### src/rtl/ff_reduce.sv
// ---------------------------------------------------------------------------
// ff_reduce -- limb-serial reduction of a 510-bit value modulo p = 2^255 - P_C
//
// The reducer sits in front of the field adder and turns a raw 255x255-bit
// product into a fully reduced field element. It has one 64-bit limb adder,
// which is shared by three 4-limb passes:
//   FOLD1 : t = x[254:0] + P_C * x[509:255]      (t < 2^260)
//   FOLD2 : t = t[254:0] + P_C * t[261:255]      (t < 2^256 and t < 2p)
//   SUB   : d = t - p ; out = borrow ? t : d     (0 <= out < p)
// A result is ready 13 cycles after start is accepted.
//
// Parameters
//   P_C    : modulus constant, p = 2^255 - P_C, legal range 1..31
//
// Ports
//   clk    : clock, rising edge
//   rst    : asynchronous reset, active high; clears every register
//   start  : reduction request, sampled only in IDLE
//   x_i    : 510-bit unreduced operand, captured on the accepting edge
//   out    : registered, fully reduced result; holds until next completion
//   done   : result-valid strobe
//   busy   : high from the cycle after acceptance through the done cycle
//
// Build option
//   FF_REDUCE_DONE_HOLD_EN : when defined, done stays high after completion
//                            until the edge that accepts the next start
// ---------------------------------------------------------------------------
module ff_reduce #(
  parameter int P_C = 19
) (
  input  logic         clk,
  input  logic         rst,
  input  logic         start,
  input  logic [509:0] x_i,
  output logic [254:0] out,
  output logic         done,
  output logic         busy
);

  typedef enum logic [2:0] {
    IDLE  = 3'd0,
    FOLD1 = 3'd1,
    FOLD2 = 3'd2,
    SUB   = 3'd3,
    DONE  = 3'd4
  } state_t;

  state_t         state_q, state_d;
  logic [1:0]     lim_q;
  logic [5:0]     c_q;       // limb carry in the folds; 1 = "no borrow" in SUB
  logic [509:0]   x_q;
  logic [261:0]   t_q;
  logic [191:0]   d_q;       // low three limbs of t - p
  logic [254:0]   out_q;

  logic [63:0]    op_a;
  logic [63:0]    mul_in;
  logic [68:0]    mul_out;
  logic [68:0]    op_b;
  logic [69:0]    sum;
  logic           last_limb;

  // Limb k of a 255-bit value; the top limb is only 63 bits wide.
  function automatic logic [63:0] limb255(input logic [254:0] v, input logic [1:0] k);
    logic [63:0] r;
    case (k)
      2'd0:    r = v[63:0];
      2'd1:    r = v[127:64];
      2'd2:    r = v[191:128];
      default: r = {1'b0, v[254:192]};
    endcase
    return r;
  endfunction

  // Multiply by the constant P_C using only shifts and adds.
  function automatic logic [68:0] mul_pc(input logic [63:0] a);
    logic [68:0] acc;
    acc = '0;
    for (int i = 0; i < 5; i++) begin
      if (P_C[i]) acc = acc + ({5'b0, a} << i);
    end
    return acc;
  endfunction

  // Ones' complement of limb k of p. p = 2^255 - P_C, so its limbs are
  // 2^64 - P_C, all ones, all ones and 2^63 - 1; t - p is then formed as
  // t + ~p + 1 with the "+1" supplied by the initial no-borrow carry.
  function automatic logic [63:0] p_limb_inv(input logic [1:0] k);
    logic [63:0] r;
    case (k)
      2'd0:    r = 64'(P_C - 1);
      2'd3:    r = 64'h8000_0000_0000_0000;
      default: r = 64'h0;
    endcase
    return r;
  endfunction

  assign last_limb = (lim_q == 2'd3);

  // Operand selection for the single limb adder.
  always_comb begin
    op_a   = '0;
    mul_in = '0;
    op_b   = '0;
    case (state_q)
      FOLD1: begin
        op_a   = limb255(x_q[254:0], lim_q);
        mul_in = limb255(x_q[509:255], lim_q);
      end
      FOLD2: begin
        // The whole fold value enters at limb 0; later limbs only ripple carry.
        op_a   = limb255(t_q[254:0], lim_q);
        mul_in = (lim_q == 2'd0) ? {57'b0, t_q[261:255]} : 64'h0;
      end
      SUB: begin
        op_a = t_q[64*lim_q +: 64];
      end
      default: ;
    endcase
    mul_out = mul_pc(mul_in);
    op_b    = (state_q == SUB) ? {5'b0, p_limb_inv(lim_q)} : mul_out;
    sum     = {6'b0, op_a} + {1'b0, op_b} + {64'b0, c_q};
  end

  always_comb begin
    state_d = state_q;
    case (state_q)
      IDLE:    if (start) state_d = FOLD1;
      FOLD1:   if (last_limb) state_d = FOLD2;
      FOLD2:   if (last_limb) state_d = SUB;
      SUB:     if (last_limb) state_d = DONE;
      DONE:    state_d = IDLE;
      default: state_d = IDLE;
    endcase
  end

  always_ff @(posedge clk or posedge rst) begin
    if (rst) begin
      state_q <= IDLE;
      lim_q   <= '0;
      c_q     <= '0;
      x_q     <= '0;
      t_q     <= '0;
      d_q     <= '0;
      out_q   <= '0;
    end else begin
      state_q <= state_d;
      case (state_q)
        IDLE: begin
          if (start) begin
            x_q   <= x_i;
            c_q   <= '0;
            lim_q <= '0;
          end
        end
        FOLD1, FOLD2: begin
          lim_q <= lim_q + 2'd1;
          if (last_limb) begin
            // Top limb keeps its carry-out as t[261:256] for the next fold.
            t_q[261:192] <= sum;
            c_q          <= (state_q == FOLD1) ? 6'd0 : 6'd1;
          end else begin
            t_q[64*lim_q +: 64] <= sum[63:0];
            c_q                 <= sum[69:64];
          end
        end
        SUB: begin
          lim_q <= lim_q + 2'd1;
          c_q   <= {5'b0, sum[64]};
          case (lim_q)
            2'd0: d_q[63:0]    <= sum[63:0];
            2'd1: d_q[127:64]  <= sum[63:0];
            2'd2: d_q[191:128] <= sum[63:0];
            default: begin
              // Carry out of the top limb set means t >= p: keep the difference.
              out_q <= sum[64] ? {sum[62:0], d_q} : t_q[254:0];
            end
          endcase
        end
        default: ;
      endcase
    end
  end

`ifdef FF_REDUCE_DONE_HOLD_EN
  logic done_q;

  always_ff @(posedge clk or posedge rst) begin
    if (rst) begin
      done_q <= 1'b0;
    end else if (state_q == IDLE && start) begin
      done_q <= 1'b0;
    end else if (state_q == SUB && last_limb) begin
      done_q <= 1'b1;
    end
  end

  assign done = done_q;
`else
  assign done = (state_q == DONE);
`endif

  assign busy = (state_q != IDLE);
  assign out  = out_q;

endmodule

### config.mk
export PLATFORM = asap7
export DESIGN_NAME = ff_reduce
export DESIGN_NICKNAME = d
export VERILOG_FILES = /design/src/rtl/ff_reduce.sv
export SDC_FILE = /design/constraint.sdc
export NUM_CORES = 2
export LEC_CHECK = 0
export ABC_AREA = 0
export BUFFER_PORTS_ARGS = -buffer_cell BUFx3_ASAP7_75t_R
export CAP_MARGIN = 40
export CORE_UTILIZATION = 35
export CORNER = WC
export CTS_CLUSTER_DIAMETER = 40
export DETAILED_ROUTE_END_ITERATION = 10
export GPL_TIMING_DRIVEN = 0
export SYNTH_ARGS = -nofsm -noshare
export SYNTH_HDL_FRONTEND = slang
export SYNTH_SLANG_ARGS = --single-unit
### constraint.sdc
# times in ps, capacitances in fF
create_clock -name clk -period 8840 [get_ports clk]
set_input_delay 442 -clock clk [delete_from_list [all_inputs] [get_ports clk]]
set_output_delay 442 -clock clk [all_outputs]
set_load 5 [all_outputs]
Word-level counts from Yosys, hierarchy flattened
Cells that the tools add are included.
{"block": "totals", "register_bits": 1230, "latch_bits": 0, "ram_bits": 0, "romBits": 0, "out_inout_bits": 257, "n_memories": 0}
{"block": "classes", "add_sub_neg": 6, "multipliers": 0, "div_mod_pow": 0, "n_lt_le_gt_ge": 0, "eq_ne": 11, "n_shift": 3, "muxes": 22, "bitwise": 2, "reduce_logical": 17}
{"op": "$pmux 64 s3", "count": 4}
{"op": "$bwmux 262", "count": 1}
{"op": "$shift 64x34->262 const A", "count": 1}
{"op": "$shiftx 262x9->64", "count": 1}
{"op": "$shiftx 64x34->262", "count": 1}
{"op": "$pmux 64 s2", "count": 2}
{"op": "$mux 255", "count": 1}
{"op": "$add 64x69->70", "count": 1}
{"op": "$add 70x6->70", "count": 1}
{"op": "$mux 70", "count": 1}
{"op": "$add 66x68->69", "count": 1}
{"op": "$mux 69", "count": 1}
{"op": "$add 64x65->66", "count": 1}
{"op": "$neg 8->34", "count": 1}
{"op": "$pmux 6 s3", "count": 1}
{"op": "$reduce_and 2->1", "count": 8}
{"op": "$mux 3", "count": 4}
{"op": "$mux 6", "count": 2}
{"op": "$pmux 3 s4", "count": 1}
{"op": "$ne 2x2->1 const B", "count": 4}
{"op": "$mux 7", "count": 1}
{"op": "$eq 3x2->1 const B", "count": 2}
{"op": "$reduce_bool 3->1", "count": 2}
{"op": "$reduce_or 3->1", "count": 2}
{"op": "other kinds (14)", "count": 16}

Depth between registers and ports, before layout
{"block": "depth", "depth_word": 11, "mapped_depth": 44}

Worst setup path after synthesis
Ideal clock, no wire load.
{"block": "synth_path", "path_kind": "register to register", "start": "register lim_q[0]", "end": "register c_q[3]", "arrival_ps": 2274.6, "path_slack_ps": 6526.9, "path_stages_with_launch": 43, "path_buffers": 15, "period_less_slack_ps": 2313.1, "path_cell_list": "DFFASRHQNx1 > BUFx4f > BUFx3 > BUFx3 > BUFx3 > BUFx3 > BUFx2 > BUFx2 > BUFx2 > BUFx2 > BUFx2 > BUFx2 > BUFx2 > BUFx2 > BUFx2 > AND2x2 > AO21x1 > AO221x1 > (+7 left out) > AND2x2 > AO221x1 > OR4x1 > AOI22x1 > OA22x2 > AO31x2 > AO221x1 > AO221x1 > AO211x2 > AO21x1 > AO31x2 > AO22x1 > AO221x1 > AO221x1 > AND3x1 > FAx1 > OR3x1 > OAI21x1"}
{"block": "synth_via", "elab_chain_len": 10}
{"item": "start: declaration", "line_no": "49", "source": "logic [1:0] lim_q;"}
{"item": "start signal: assignment", "line_no": "157", "source": "lim_q <= lim_q + 2'd1;"}
{"item": "start signal: assignment", "line_no": "168", "source": "lim_q <= lim_q + 2'd1;"}
{"item": "$eq 2x2->1, or another cell as far along", "line_no": "66", "source": "case (k)"}
{"item": "$pmux 64 s3 or $mux 7 (tied branches)", "line_no": "66, 113"}
{"item": "$pmux 64 s2", "line_no": "105", "source": "case (state_q)"}
{"item": "$add 64x65->66", "line_no": "80", "source": "if (P_C[i]) acc = acc + ({5'b0, a} << i);"}
{"item": "$add 66x68->69", "line_no": "80"}
{"item": "$mux 69", "line_no": "121", "source": "op_b = (state_q == SUB) ? {5'b0, p_limb_inv(lim_q)} : mul_out;"}
{"item": "$add 64x69->70", "line_no": "122", "source": "sum = {6'b0, op_a} + {1'b0, op_b} + {64'b0, c_q};"}
{"item": "$add 70x6->70", "line_no": "122"}
{"item": "$mux 6 *", "line_no": "158", "source": "if (last_limb) begin"}
{"item": "$pmux 6 s3 *", "line_no": "148", "source": "case (state_q)"}
{"item": "end signal: assignment", "line_no": "161", "source": "c_q <= (state_q == FOLD1) ? 6'd0 : 6'd1;"}
{"item": "end signal: assignment", "line_no": "164", "source": "c_q <= sum[69:64];"}
{"item": "end signal: assignment", "line_no": "169", "source": "c_q <= {5'b0, sum[64]};"}
{"item": "end: declaration", "line_no": "50", "source": "logic [5:0] c_q; // limb carry in the folds; 1 = \"no borrow\" in SUB"}
Every way passes the cells marked *; elsewhere a longest branch is shown, timed or not.
A chain may end at the register's enable or synchronous reset.

Final worst setup path
{"block": "layout_path", "start": "register lim_q[0]", "end": "register t_q[259]"}
{"block": "layout_via", "elab_chain_len": 11}
{"item": "$eq 2x2->1, or another cell as far along", "line_no": "66"}
{"item": "$pmux 64 s3 or $mux 7 (tied branches)", "line_no": "66, 113"}
{"item": "$pmux 64 s2", "line_no": "105"}
{"item": "$add 64x65->66", "line_no": "80"}
{"item": "$add 66x68->69", "line_no": "80"}
{"item": "$mux 69", "line_no": "121"}
{"item": "$add 64x69->70", "line_no": "122"}
{"item": "$add 70x6->70", "line_no": "122"}
{"item": "$shiftx 64x34->262", "line_no": "163", "source": "t_q[64*lim_q +: 64] <= sum[63:0];"}
{"item": "$bwmux 262", "line_no": "163"}
{"item": "$mux 70 *", "line_no": "158"}
{"item": "end signal: assignment", "line_no": "160", "source": "t_q[261:192] <= sum;"}
{"item": "end signal: indexed assignment", "line_no": "163"}
{"item": "end: declaration", "line_no": "52", "source": "logic [261:0] t_q;"}
Marks and branches as above.

==> out/results.ini <==
[placement]
io_buffers = 769
dp_slack_ps = 5753
placed_cells = 11000
dp_hpwl_um = 34700
routabilityCongestion = 0.643

[clock_tree]
cts_sinks = 1227
cts_buffers = 80
cts_tree = done
clk_pin_slew_ps = 24
cts-hold-fix-buffers = 0
htreeDepth = 3
clockBufferDepth = 4
cts_setup_buffers = 0
root_buffer = BUFx16f
post_cts_resized = 0
clk_latency_ps = 176

[route]
ant_nets = 0
drt_iter0_drc = 2616
wl_m2_um = 14100
wl_m4_um = 5810
routed-wl-m3_um = 20100
wl_um = 42200
wl_per_cell_um = 3.80
drcViolationCount = 0
dr.pass1.iters = 8
via_per_inst = 8.40
vias = 93300

[synth]
dominantRegCellSynth = DFFASRHQNx1
yosysWarnings = 1
seq_area_frac_synth_pct = 40.9
yosysTopAreaCellShare_pct = 40.9
ys_ff_latch = 1227
synthArstFlopShare_pct = 100
yosysUniqueCellTypes = 46
yosys-top-cells-area = DFFASRHQNx1, OA21x2, NAND2x1
syn-mean-instance-area_um2 = 0.137
netlist_instances = 8302
synth.cell_area_um2 = 1140
synth_area_leader_cell = DFFASRHQNx1

[timing]
setup_ws_ps = 5657
rsz0062_at_grt = no
hold_viol_final = 0
fmax_ghz = 0.314
finalSetupViolCount = 0
finClkSkew_ps = 24.9
setup_tns_ps = 0
slew_violations = 0
tightest_slew_ps = 252
period_share_pct = 36.0
maxSlewHeadroom_pct = 21.2
fin_crit_ps = 3183

[final_layout]
instances_no_fill = 11100
nets = 11000
final_util_pct = 41.2
final_common_cell = NAND2x1
area_growth_pct = 17.1
layout.cells.most_common_list = NAND2x1, DFFASRHQNx1, TIEHIx1, OA21x2, AO21x1
drive_gt1_share_pct = 37.4
antenna_cells = 0

[floorplan]
dieArea_um2 = 3480
die-width_um = 59.0
num_rows = 210
start_util_pct = 35.2
coreArea_um2 = 3230
die_h_um = 59.0
ios = 770

[worst_setup_path]
worstSetupPathType = reg -> reg
crit_top_cell = BUFx2
cp-start-kind = flop
critPathSlowestCell = FAx1
endpoint_kind = flop
slowest_delay_ps = 210
cp_max_fo = 10
arrival_ps = 3315
required_ps = 8972

[grt]
grt_max_degree = 42
grt_pass1_wl_um = 56500
overflow = 0
grtUsageTotal_pct = 13.9
grt_pass1_vias = 78200

[outcome]
outcome = completed

[job]
cap_violations = 0

[min_path]
hold_path_class = reg -> reg

-- state kept, by name, summed over array words and instances (netlist names) --
signal and flops:
c_q 5, d_q 192, lim_q 2, out 255, state_q 3, t_q 260, x_q 510
-- metrics by stage --
step | cell area [um^2] | hold slack [ps]
CTS | 1330 | 82.6
global route | 1330 | 85.1
global placement | 1280 | 82.5
finish | 1330 | 82.3
floorplan | 1190 | 79.1
detailed placement | 1290 | 82.4
-- Yosys cell counts, types with 46 or more instances --
master,n
AO221x1,46
AND3x1,108
INVx1,670
AOI21x1,103
BUFx2,477
DFFASRHQNx1,1227
AO21x1,978
OR3x1,96
XOR2x2,144
OAI21x1,119
OA21x2,1191
MAJx2,95
XNOR2x2,146
OR4x1,61
AND2x2,253
AND4x1,74
FAx1,67
NAND2x1,1327
NOR2x1,350
OA211x2,317
OR2x2,228
-- final timing paths --
path                       cells after the start                    to  slack, ps                  from
min                                            1    c_q[3]$_DFFE_PP0P_         82    c_q[3]$_DFFE_PP0P_
min reg2reg                                    1    c_q[3]$_DFFE_PP0P_         82    c_q[3]$_DFFE_PP0P_
max reg2reg                                   41  t_q[259]$_DFFE_PP0P_       5657  lim_q[0]$_DFFE_PP0P_
min in group asynchronous                      2  x_q[439]$_DFFE_PP0P_        295                   rst
max                                           41  t_q[259]$_DFFE_PP0P_       5657  lim_q[0]$_DFFE_PP0P_
max in group asynchronous                     10  x_q[153]$_DFFE_PP0P_       7952                   rst
-- critical path, delay by kind of cell, from the launching register on --
kind | cells | cell delay (ps)
DFF | 1 | 142
AOI/OAI and AO/OA | 16 | 780
and+or+nand+nor | 5 | 300
adders and majority gates | 4 | 616
buffers and inverters | 16 | 1245
-- final cells by class --
type / count / area, um^2
sequential: 1227 / 465
timing repair buffer: 811 / 79.1
tap: 632 / 18.4
tie: 1227 / 53.7
fill: 16000 / 1900
multi-input combinational: 5874 / 599
buffer: 526 / 43.2
clock buffer: 109 / 38.8
clock inverter: 34 / 4.42
inverter: 674 / 29.6
-- cells by family after synthesis --
kind of cell	Yosys count	synth area share, %
AND/OR/NAND/NOR	2548	20.0
adder cells (fa/ha/maj)	162	2.30
XOR/XNOR	291	4.11
flip-flops	1227	40.9
other	1	0.00385
AO/OA/AOI/OAI	2873	26.3
buffers and inverters	1200	6.40
-- layer usage --
layer / part of all wire, % / vias to the layer above / GRT usage, %
M1: - / 30800 / -
M2: 33 / 53400 / 30.8
M3: 48 / 8129 / 28.1
M4: 14 / 1046 / 5.11
M5: 5.3 / 22 / 4.41
M6: 0.10 / 2 / 0.0864
M7: 0 / - / 0
Power is not shown: default switching activity piles up to over one toggle a cycle in this logic, so the estimate is an artifact.
